===== src/rtl/dct4_transpose_buf.sv =====
// Ping-pong 4x4 transpose buffer between the row and column stages of a 4-point 2-D DCT.
// Rows are written into one bank while columns of the other bank are read out.
module dct4_transpose_buf #(
  parameter int WIDTH = 11
) (
  input  logic                    clk,
  input  logic                    rst_n,
  input  logic                    in_valid,
  output logic                    in_ready,
  input  logic signed [WIDTH-1:0] in_d0,
  input  logic signed [WIDTH-1:0] in_d1,
  input  logic signed [WIDTH-1:0] in_d2,
  input  logic signed [WIDTH-1:0] in_d3,
  output logic                    out_valid,
  input  logic                    out_ready,
  output logic signed [WIDTH-1:0] out_c0,
  output logic signed [WIDTH-1:0] out_c1,
  output logic signed [WIDTH-1:0] out_c2,
  output logic signed [WIDTH-1:0] out_c3,
  output logic [1:0]              out_idx,
  output logic                    out_last
);

  logic signed [WIDTH-1:0] r_bank [2][4][4];
  logic [1:0]              r_full;
  logic                    r_wr_bank;
  logic                    r_rd_bank;
  logic [1:0]              r_wr_cnt;
  logic [1:0]              r_rd_cnt;

  logic w_in_fire;
  logic w_out_fire;
  logic w_wr_done;
  logic w_rd_done;

  // Both handshake qualifiers come straight from flops, so out_ready never reaches in_ready.
  assign in_ready   = !r_full[r_wr_bank];
  assign out_valid  = r_full[r_rd_bank];
  assign w_in_fire  = in_valid && in_ready;
  assign w_out_fire = out_valid && out_ready;
  assign w_wr_done  = w_in_fire && (r_wr_cnt == 2'd3);
  assign w_rd_done  = w_out_fire && (r_rd_cnt == 2'd3);

  always_ff @(posedge clk or negedge rst_n) begin
    if (!rst_n) begin
      r_full    <= 2'b00;
      r_wr_bank <= 1'b0;
      r_rd_bank <= 1'b0;
      r_wr_cnt  <= 2'd0;
      r_rd_cnt  <= 2'd0;
    end else begin
      if (w_in_fire) begin
        r_wr_cnt <= r_wr_cnt + 2'd1;
      end
      if (w_wr_done) begin
        r_full[r_wr_bank] <= 1'b1;
        r_wr_bank         <= !r_wr_bank;
      end
      if (w_out_fire) begin
        r_rd_cnt <= r_rd_cnt + 2'd1;
      end
      // The write bank is never full, so a simultaneous set and clear hit different banks.
      if (w_rd_done) begin
        r_full[r_rd_bank] <= 1'b0;
        r_rd_bank         <= !r_rd_bank;
      end
    end
  end

  always_ff @(posedge clk or negedge rst_n) begin
    if (!rst_n) begin
      for (int b = 0; b < 2; b++) begin
        for (int r = 0; r < 4; r++) begin
          for (int c = 0; c < 4; c++) begin
            r_bank[b][r][c] <= '0;
          end
        end
      end
    end else if (w_in_fire) begin
      r_bank[r_wr_bank][r_wr_cnt][0] <= in_d0;
      r_bank[r_wr_bank][r_wr_cnt][1] <= in_d1;
      r_bank[r_wr_bank][r_wr_cnt][2] <= in_d2;
      r_bank[r_wr_bank][r_wr_cnt][3] <= in_d3;
    end
  end

  assign out_c0   = r_bank[r_rd_bank][0][r_rd_cnt];
  assign out_c1   = r_bank[r_rd_bank][1][r_rd_cnt];
  assign out_c2   = r_bank[r_rd_bank][2][r_rd_cnt];
  assign out_c3   = r_bank[r_rd_bank][3][r_rd_cnt];
  assign out_idx  = r_rd_cnt;
  assign out_last = (r_rd_cnt == 2'd3);

endmodule


===== config.mk =====
export PLATFORM = ihp-sg13g2
export DESIGN_NAME = dct4_transpose_buf
export DESIGN_NICKNAME = d
export VERILOG_FILES = /design/src/rtl/dct4_transpose_buf.sv
export SDC_FILE = /design/constraint.sdc
export NUM_CORES = 1
export LEC_CHECK = 0
export BUFFER_PORTS_ARGS = -buffer_cell sg13g2_buf_2
export CORE_UTILIZATION = 52
export DETAILED_ROUTE_END_ITERATION = 6
export PLACE_DENSITY = 0.77
export SYNTH_ARGS = -nofsm -noshare
export SYNTH_HDL_FRONTEND = slang
export SYNTH_SLANG_ARGS = --single-unit

===== constraint.sdc =====
create_clock -name clk -period 1.2 [get_ports clk]
set_input_delay 0.06 -clock clk [delete_from_list [all_inputs] [get_ports clk]]
set_output_delay 0.06 -clock clk [all_outputs]
set_load 0.02 [all_outputs]

==> impl_results.md, run 1 <==
* Final Max Tran Viols at 0
* First-pass GRT wire length at 80,200 um
* Placed cells at 1,168
* Peak VDD IR at 20.2 mV
* Initial Util at 53.0%
* Reg2reg path depth at 5
* Top Ports at 97
* TAP cells at 0
* Pwr dens at 1530 nW/um^2
* Post-Route WL at 53,200 um
* RSZ-0062 raised after global routing: true
* Fraction of layout cells with a size suffix above 1 at 26.3%
* CTS tree: built
* N_diodes at 0
* Post-DR wirelength/cell at 41.3 um
* Worst R2R Start: r_wr_cnt[1]
* Crit path capture type: output pin
* Max frequency at 702 MHz
* Final Skew at 0.00801 ns
* Synthesis-to-layout area growth at 19.3%
* H-Tree Depth at 3
* Yosys cell types at 24
* Power, Total at 55.6 mW
* Final period util at 119%
* Ys flop type: dfrbpq_1
* Metal3 routed wirelength at 23,700 um
* Total gr overflow at 0
* Drc violations at 0
* Post-synthesis sequential area ratio at 57.9%
* HP Start: in_d3[2]
* Clk buf depth at 3
* HPWL after DPL at 38,200 um
* Detailed-route via count at 9,045
* Die Height at 277 um
* Routed vias/inst at 7.03
* Hold Path Sink: r_bank[310]
* WS Path Type: reg -> out
* Max-fanout violation count at 0
* Max Cap Viol at 0
* Largest net degree at the start of global routing at 9
* Initial antenna violation count at 0
* Yosys reg bits at 360
* Num rows at 63
* Final nets at 1,334
* Core ar. at 57,500 um^2
* Global Route Usage Sum at 8.98%
* Vias in the first global route at 10,400
* Setup violators final at 45
* Cells after synthesis at 995
* First-pass DRT Iterations at 4
* DRT iter0 DRCs at 416
* Port bufs at 96
* Final ANT Viol Nets at 0
* R2R Setup Slk at 0.03 ns
* Run status: complete, but fails checks
* Non-filler cells, final at 1,287
* Min cycle time layout at 1.42 ns
* Clock Latency Late Sink at 0.32 ns
* Min-Delay Path Class: in -> reg
* Leak at 1710 nW
* Clk pin slew, worst setup/hold paths at 0.03 ns
* Failing checks: negative setup slack
* Fin. Hold Viols at 0
* Type of element launching the critical path: flop
* Netlist Area Pre-Place at 30,500 um^2
* Syn Nets at 1,043
* Placer congestion estimate at 0.501
* Post-route setup slack at -0.224 ns
* Max FO, Critical Path at 8
* CTS buffer count at 54
* WL Metal4 at 565 um
* Max-slew headroom at 89.6%
* Die Area at 76,800 um^2
* DRT Metal2 WL at 28,900 um
* Syn. warnings at 1
* Worst Tran Pin Value at 0.261 ns
* Req. time, crit path at 1.14 ns
* Clock root buffer master: buf_8
* Worst EP arrival at 1.36 ns
* CTS sink count at 360
* RR Endpoint: r_bank[320]
* Synth Area per Inst at 30.6 um^2
* Die width at 277 um
* Hold Path Stages at 2
[cells in the mapped netlist (2+ instances only)]
| cell | n | share of area, % |
|---|---|---|
| mux2_1 | 390 | 23 |
| dfrbpq_1 | 360 | 58 |
| mux4_1 | 88 | 11 |
| buf_1 | 56 | 1.3 |
| buf_8 | 40 | 3.1 |
| buf_16 | 8 | 1.2 |
| mux2_2 | 8 | 0.52 |
| buf_4 | 6 | 0.29 |
| nor3_2 | 5 | 0.27 |
| inv_1 | 4 | 0.071 |
| nand3_1 | 4 | 0.12 |
| o21ai_1 | 4 | 0.12 |
| buf_2 | 3 | 0.089 |
| nand2b_1 | 3 | 0.089 |
| nor4_2 | 3 | 0.21 |
| xnor2_1 | 3 | 0.14 |
| nand2_2 | 2 | 0.071 |
| nand2b_2 | 2 | 0.095 |
[through the flow]
stage	setup WS (ns)	utilization (%)	hold WS, ns	area, um^2	TNS [ns]
after floorplan	0.227	-	0.157	30500	0
after global placement	0.0428	55.3	0.266	31800	0
after detailed placement	-0.275	55.4	0.274	31800	-1.81
after CTS	-0.251	62.2	0.000598	35700	-7.97
after global routing	-0.311	63.2	0.000480	36300	-11.66
final	-0.224	63.2	0.0273	36300	-7.39
[registers in the layout (all words and copies together) (netlist names)]
signal and count:
r_bank 352, out_idx 2, r_wr_bank 1, r_full 2
r_wr_cnt 2, r_rd_bank 1
[cell type report]
cell class	instances	area (um^2)
fill	2375	21200
sequential	360	17600
multi-input combinational	518	11000
timing repair buffer	348	5260
clock buffer	57	2390
inverter	4	21.8
[per-layer routing]
| metal | share of wire [%] | GRT usage, % |
|---|---|---|
| Metal2 | 54 | 22.0 |
| Metal3 | 45 | 14.6 |
| Metal4 | 1.1 | 0.0785 |
| Metal5 | 0 | 0 |
[worst max path at each step]
stage                 from          end  slack (ns)
4_1_cts          r_rd_bank    out_c2[2]       -0.25
5_1_grt          r_rd_bank    out_c3[6]       -0.31
6_report         r_rd_bank    out_c3[6]       -0.22
2_1_floorplan  r_wr_cnt[0]  r_bank[264]        0.23
3_5_place_dp     r_rd_bank    out_c2[2]       -0.27
3_3_place_gp   r_wr_cnt[0]  r_bank[195]        0.04
[layout by cell type (no fill, tap or decap), drive strengths merged]
cell type and instances:
nand3 4, buf 365, o21ai 4, and2 1
a21o 1, dfrbpq 360, xnor2 3, mux2 398
inv 4, nor3 6, nor2 1, mux4 88
nand2b 5, xor2 1, nor4 3, dlygate4sd3 40
nand2 3
[worst max-delay path, cell delays in order, from the launching register on]
cell and delay (ns):
dfrbpq_2 0.20, buf_16 0.09, buf_1 0.10, buf_8 0.08, buf_8 0.08, mux4_1 0.24, mux2_1 0.15, buf_8 0.09
[timing repair]
action	CTS	global route
pin swaps	0	3
hold buffers	37	3
cloned	0	0
hold endpoints to repair	210	7
setup buffers	13	11
gates resized for setup	89	53
endpoints found under the setup margin	46	200
[power breakdown]
part	total (mW)	switching, mW	internal (mW)
Sequential	26.4	2.11	24.3
Clock	9.68	3.35	6.33
Combinational	19.6	6.88	12.7
[kinds of logic (layout without fill, tap and decap cells)]
group	Yosys count	in the layout	synth area share (%)
flip-flops	360	360	57.9
buffers and inverters	117	409	6.07
XOR/XNOR	4	4	0.191
AND/OR/NAND/NOR	23	23	0.965
AO/OA/AOI/OAI	5	5	0.161
multiplexers	486	486	34.7
Note: power is estimated with default switching activity, not from simulation.
==> run 2: changes to the inputs <==
- CORE_UTILIZATION: 52 -> 56
- PLACE_DENSITY: 0.77 -> 0.82
==> impl_results.md, run 2 (synthesized netlist as in run 1, its figures left out) <==
* Type of element launching the critical path: flop (unchanged)
* Peak VDD IR at 20.4 mV (was 20.2 mV)
* Clock Latency Late Sink at 0.32 ns (about the same)
* Final Skew at 0.00561 ns (was 0.00801 ns)
* Crit path capture type: output pin (unchanged)
* First-pass DRT Iterations at 4 (unchanged)
* CTS sink count at 360 (unchanged)
* Non-filler cells, final at 1,275 (was 1,287)
* Leak at 1490 nW (was 1710 nW)
* HP Start: in_d2[8] (was in_d3[2])
* Top Ports at 97 (unchanged)
* Max frequency at 733 MHz (was 702 MHz)
* Final ANT Viol Nets at 0 (unchanged)
* Worst EP arrival at 1.30 ns (was 1.36 ns)
* RSZ-0062 raised after global routing: true (unchanged)
* Hold Path Stages at 2 (unchanged)
* Total gr overflow at 0 (unchanged)
* H-Tree Depth at 3 (unchanged)
* Die Area at 72,000 um^2 (was 76,800 um^2)
* Largest Register: r_bank (unchanged)
* DRT iter0 DRCs at 335 (was 416)
* Placed cells at 1,158 (was 1,168)
* Initial antenna violation count at 0 (unchanged)
* Drc violations at 0 (unchanged)
* Run status: complete, but fails checks (unchanged)
* Min-Delay Path Class: in -> reg (unchanged)
* Fin. Hold Viols at 0 (unchanged)
* TAP cells at 0 (unchanged)
* Reg2reg path depth at 6 (was 5)
* Most common cell after layout, fill and taps aside: mux2_1 (unchanged)
* Failing checks: negative setup slack (unchanged)
* Clock root buffer master: buf_8 (unchanged)
* Final period util at 114% (was 119%)
* Pwr dens at 1520 nW/um^2 (was 1530 nW/um^2)
* Final instance area at 36,200 um^2 (was 36,300 um^2)
* Synthesis-to-layout area growth at 18.7% (was 19.3%)
* Die width at 268 um (was 277 um)
* Final Max Tran Viols at 0 (unchanged)
* Min cycle time layout at 1.36 ns (was 1.42 ns)
* Post-Route WL at 53,000 um (was 53,200 um)
* Max-slew headroom at 90.3% (was 89.6%)
* RR Endpoint: r_bank[305] (was r_bank[320])
* WS Path Type: reg -> out (unchanged)
* Max FO, Critical Path at 8 (unchanged)
* Vias in the first global route at 10,500 (was 10,400)
* R2R Setup Slk at 0.02 ns (was 0.03 ns)
* Clk pin slew, worst setup/hold paths at 0.03 ns (about the same)
* Num rows at 61 (was 63)
* Setup violators final at 45 (unchanged)
* Final nets at 1,322 (was 1,334)
* Placer congestion estimate at 0.526 (was 0.501)
* Initial Util at 56.8% (was 53.0%)
* Detailed-route via count at 9,262 (was 9,045)
* Fraction of layout cells with a size suffix above 1 at 26.1% (was 26.3%)
* Most frequent cells in the layout: 372 x mux2_1, 355 x dfrbpq_1, 117 x buf_2 (was 369 x mux2_1, 356 x dfrbpq_1, 115 x buf_2)
* Largest net degree at the start of global routing at 9 (unchanged)
* Post-route setup slack at -0.165 ns (was -0.224 ns)
* Max-fanout violation count at 0 (unchanged)
* Req. time, crit path at 1.14 ns (about the same)
* Post-Place Cell Area at 31,800 um^2 (about the same)
* Max Cap Viol at 0 (unchanged)
* Fillers at 2,029 (was 2,375)
* CTS buffer count at 54 (unchanged)
* First-pass GRT wire length at 80,900 um (was 80,200 um)
* Core ar. at 53,700 um^2 (was 57,500 um^2)
* N_diodes at 0 (unchanged)
* Post-DR wirelength/cell at 41.6 um (was 41.3 um)
* CTS tree: built (unchanged)
* Routed vias/inst at 7.26 (was 7.03)
* Hold Path Sink: r_bank[239] (was r_bank[310])
* Worst R2R Start: r_wr_cnt[1] (unchanged)
* Max FFs per register at 352 (unchanged)
* Worst Tran Pin Value at 0.242 ns (was 0.261 ns)
* Die Height at 268 um (was 277 um)
* Port bufs at 96 (unchanged)
* HPWL after DPL at 37,300 um (was 38,200 um)
* Global Route Usage Sum at 9.54% (was 8.98%)
* Clk buf depth at 3 (unchanged)
-- run 2: changes by cell type in the layout (fill, tap and decap cells not counted), sizes merged --
cell and delta:
dlygate4sd3 -2, buf -10
-- run 2: routing by layer --
layer	GRT usage, %	up-vias	wire (um)
Metal1	-	4624	-
Metal2	23.9	4555	29400
Metal3	15.1	83	22900
Metal4	0.0538	0	694
Metal5	0	-	0
-- run 2: timing repair --
| item | 4_1_cts | 5_1_grt |
|---|---|---|
| pin swaps | 1 | 6 |
| resized for setup | 83 | 40 |
| endpoints found under the hold margin | 256 | 0 |
| endpoints found under the setup margin | 58 | 186 |
| setup buffers | 9 | 15 |
| hold buffers | 38 | 0 |
-- run 2: area by class of cell --
class                      count  area (um^2)  share of cell area [%]
clock buffer                  57         2390                    6.61
inverter                       4         21.8                  0.0602
multi-input combinational    518        11000                    30.5
sequential                   360        17600                    48.8
timing repair buffer         336         5090                    14.1
-- run 2: worst max-delay path by stage --
stage | start | end | slack [ns]
2_1_floorplan | r_wr_cnt[0] | r_bank[264] | 0.23
5_1_grt | r_rd_bank | out_c3[6] | -0.26
3_3_place_gp | r_wr_bank | r_bank[60] | 0.05
6_report | r_rd_bank | out_c2[9] | -0.16
3_5_place_dp | r_wr_cnt[1] | r_bank[281] | 0.002
4_1_cts | r_rd_bank | out_c3[6] | -0.21
-- run 2: critical path, cell delays in order (launching register included) --
cell	delay, ns
dfrbpq_2	0.21
buf_8	0.11
buf_16	0.09
buf_16	0.08
mux4_1	0.23
mux2_1	0.14
buf_2	0.11
-- run 2: power by group --
group | switching (mW) | internal [mW] | total (mW)
clock network | 3.42 | 6.33 | 9.75
logic | 6.77 | 12.1 | 18.9
registers | 2.13 | 24.3 | 26.4
total | 12.3 | 42.7 | 55.0
-- run 2: per-stage QoR --
step | utilization, % | power (mW) | hold WS [ns] | worst slack [ns] | setup TNS [ns]
after floorplan | - | 37.6 | 0.157 | 0.227 | 0
after global placement | 59.3 | 42.0 | 0.272 | 0.0548 | 0
after detailed placement | 59.3 | 42.4 | 0.267 | 0.00178 | 0
after CTS | 66.6 | 54.4 | 0.0000898 | -0.212 | -7.19
after global routing | 67.4 | 56.8 | 0.000942 | -0.261 | -10.54
final | 67.4 | 55.0 | 0.0193 | -0.165 | -5.64
==> run 3: changes to the inputs <==
- CTS_BUF_LIST: unset -> sg13g2_buf_8
==> impl_results.md, run 3 (synthesized netlist as in run 1, its figures left out) <==
* Die Area at 72,000 um^2 (unchanged)
* DRT iter0 DRCs at 379 (was 335)
* Final instance area at 34,700 um^2 (was 36,200 um^2)
* RR Endpoint: r_bank[209] (was r_bank[305])
* Hold Slack at 0.0204 ns (was 0.0193 ns)
* Post-Place Cell Area at 31,800 um^2 (unchanged)
* Max-fanout violation count at 0 (unchanged)
* Post-route setup slack at -0.147 ns (was -0.165 ns)
* Num rows at 61 (unchanged)
* H-Tree Depth at 3 (unchanged)
* Final ANT Viol Nets at 0 (unchanged)
* Worst Tran Pin Value at 0.240 ns (was 0.242 ns)
* Min cycle time layout at 1.35 ns (was 1.36 ns)
* Final period util at 112% (was 114%)
* Clk buf depth at 3 (unchanged)
* CTS tree: built (unchanged)
* Largest net degree at the start of global routing at 9 (unchanged)
* Final Max Tran Viols at 0 (unchanged)
* Placer congestion estimate at 0.526 (unchanged)
* Fraction of layout cells with a size suffix above 1 at 26.9% (was 26.1%)
* Worst R2R Start: r_wr_cnt[0] (was r_wr_cnt[1])
* Req. time, crit path at 1.14 ns (about the same)
* Final nets at 1,302 (was 1,322)
* R2R Setup Slk at 0.01 ns (was 0.02 ns)
* Max frequency at 743 MHz (was 733 MHz)
* N_diodes at 0 (unchanged)
* RSZ-0062 raised after global routing: true (unchanged)
* Total gr overflow at 0 (unchanged)
* First-pass GRT wire length at 78,400 um (was 80,900 um)
* Synthesis-to-layout area growth at 14.0% (was 18.7%)
* Most frequent cells in the layout: 372 x mux2_1, 355 x dfrbpq_1, 131 x buf_8 (was 372 x mux2_1, 355 x dfrbpq_1, 117 x buf_2)
* HPWL after DPL at 37,300 um (unchanged)
* Min-Delay Path Class: in -> reg (unchanged)
* Worst Setup EP: out_c2[7] (was out_c2[9])
* Leak at 1520 nW (was 1490 nW)
* Vias in the first global route at 10,400 (was 10,500)
* Final Skew at 0.00453 ns (was 0.00561 ns)
* Global Route Usage Sum at 9.25% (was 9.54%)
* Initial Util at 56.8% (unchanged)
* Clock root buffer master: buf_8 (unchanged)
* Max FO, Critical Path at 8 (unchanged)
* First-pass DRT Iterations at 4 (unchanged)
* CTS buffer count at 54 (unchanged)
* Post-Route WL at 51,800 um (was 53,000 um)
* Max FFs per register at 352 (unchanged)
* Max-slew headroom at 90.4% (was 90.3%)
* WS Path Type: reg -> out (unchanged)
* TAP cells at 0 (unchanged)
* Largest Register: r_bank (unchanged)
* Die Height at 268 um (unchanged)
* Type of element launching the critical path: flop (unchanged)
* Top Ports at 97 (unchanged)
* Run status: complete, but fails checks (unchanged)
* Pre-CTS WS at 0.00178 ns (unchanged)
* Port bufs at 96 (unchanged)
* Pwr dens at 1490 nW/um^2 (was 1520 nW/um^2)
* Worst EP arrival at 1.29 ns (was 1.30 ns)
* Fin. Hold Viols at 0 (unchanged)
* Power, Total at 51.7 mW (was 55.0 mW)
* Reg2reg path depth at 5 (was 6)
* Die width at 268 um (unchanged)
* Final Core Density at 64.7% (was 67.4%)
* Detailed-route via count at 9,131 (was 9,262)
* Clock Latency Late Sink at 0.30 ns (was 0.32 ns)
* Drc violations at 0 (unchanged)
* Peak VDD IR at 18.7 mV (was 20.4 mV)
* Most common cell after layout, fill and taps aside: mux2_1 (unchanged)
* Setup violators final at 44 (was 45)
* Max Cap Viol at 0 (unchanged)
* Crit path from: r_rd_bank (unchanged)
* Post-DR wirelength/cell at 41.3 um (was 41.6 um)
* Initial antenna violation count at 0 (unchanged)
* Clk pin slew, worst setup/hold paths at 0.03 ns (about the same)
* Crit path capture type: output pin (unchanged)
* Routed vias/inst at 7.28 (was 7.26)
* Failing checks: negative setup slack (unchanged)
* CTS sink count at 360 (unchanged)
* Core ar. at 53,700 um^2 (unchanged)
## run 3: cell types whose count changed in the layout (fill, tap and decap cells not counted), sizes merged
cell / delta
buf: +4
dlygate4sd3: -24
## run 3: area by class of cell
class	instances	area, um^2
flip-flops and latches	360	17600
fillers	2180	18900
clock buffers	57	1340
inverters	4	21.8
repair buffers	316	4710
multi-input cells	518	11000
## run 3: per-stage QoR
| stage | setup TNS (ns) | instances |
|---|---|---|
| floorplan | 0 | 995 |
| global placement | 0 | 1158 |
| detailed placement | 0 | 1158 |
| CTS | -6.42 | 1232 |
| global route | -8.97 | 1255 |
| finish | -4.54 | 1255 |
## run 3: power by group
part | total, mW | switching (mW) | internal (mW)
sequential | 26.3 | 2.11 | 24.2
combinational | 19.0 | 6.76 | 12.3
clock | 6.38 | 2.89 | 3.50
## run 3: routing by layer
| metal | wire length (um) | up-vias | track usage, % |
|---|---|---|---|
| Metal1 | - | 4571 | - |
| Metal2 | 28600 | 4480 | 22.7 |
| Metal3 | 22800 | 78 | 15.0 |
| Metal4 | 459 | 2 | 0.0657 |
| Metal5 | 7 | - | 0 |
## run 3: how the worst min path moves through the flow
stage | from | to | slack (ns) | cells after the start
5_1_grt | in_d0[5] | r_bank[258] | 0.002 | 2
6_report | in_d0[9] | r_bank[42] | 0.02 | 2
4_1_cts | in_valid | r_wr_cnt[0] | 0.0005 | 4
3_3_place_gp | out_ready | out_idx[0] | 0.27 | 3
3_5_place_dp | out_ready | out_idx[0] | 0.27 | 3
2_1_floorplan | rst_n | out_idx[0] | 0.16 | 0
## run 3: timing repair
action,in CTS,in global routing
pin swaps,1,5
endpoints found under the hold margin,20,14
endpoints found under the setup margin,64,193
resized for setup,84,37
setup buffers,10,18
hold buffers,7,7
gates cloned,0,0
## run 3: critical path, cell delays in order (launching register included)
cell,delay [ns]
dfrbpq_2,0.22
buf_16,0.10
buf_16,0.08
buf_1,0.09
mux4_1,0.25
mux2_2,0.17
buf_8,0.09
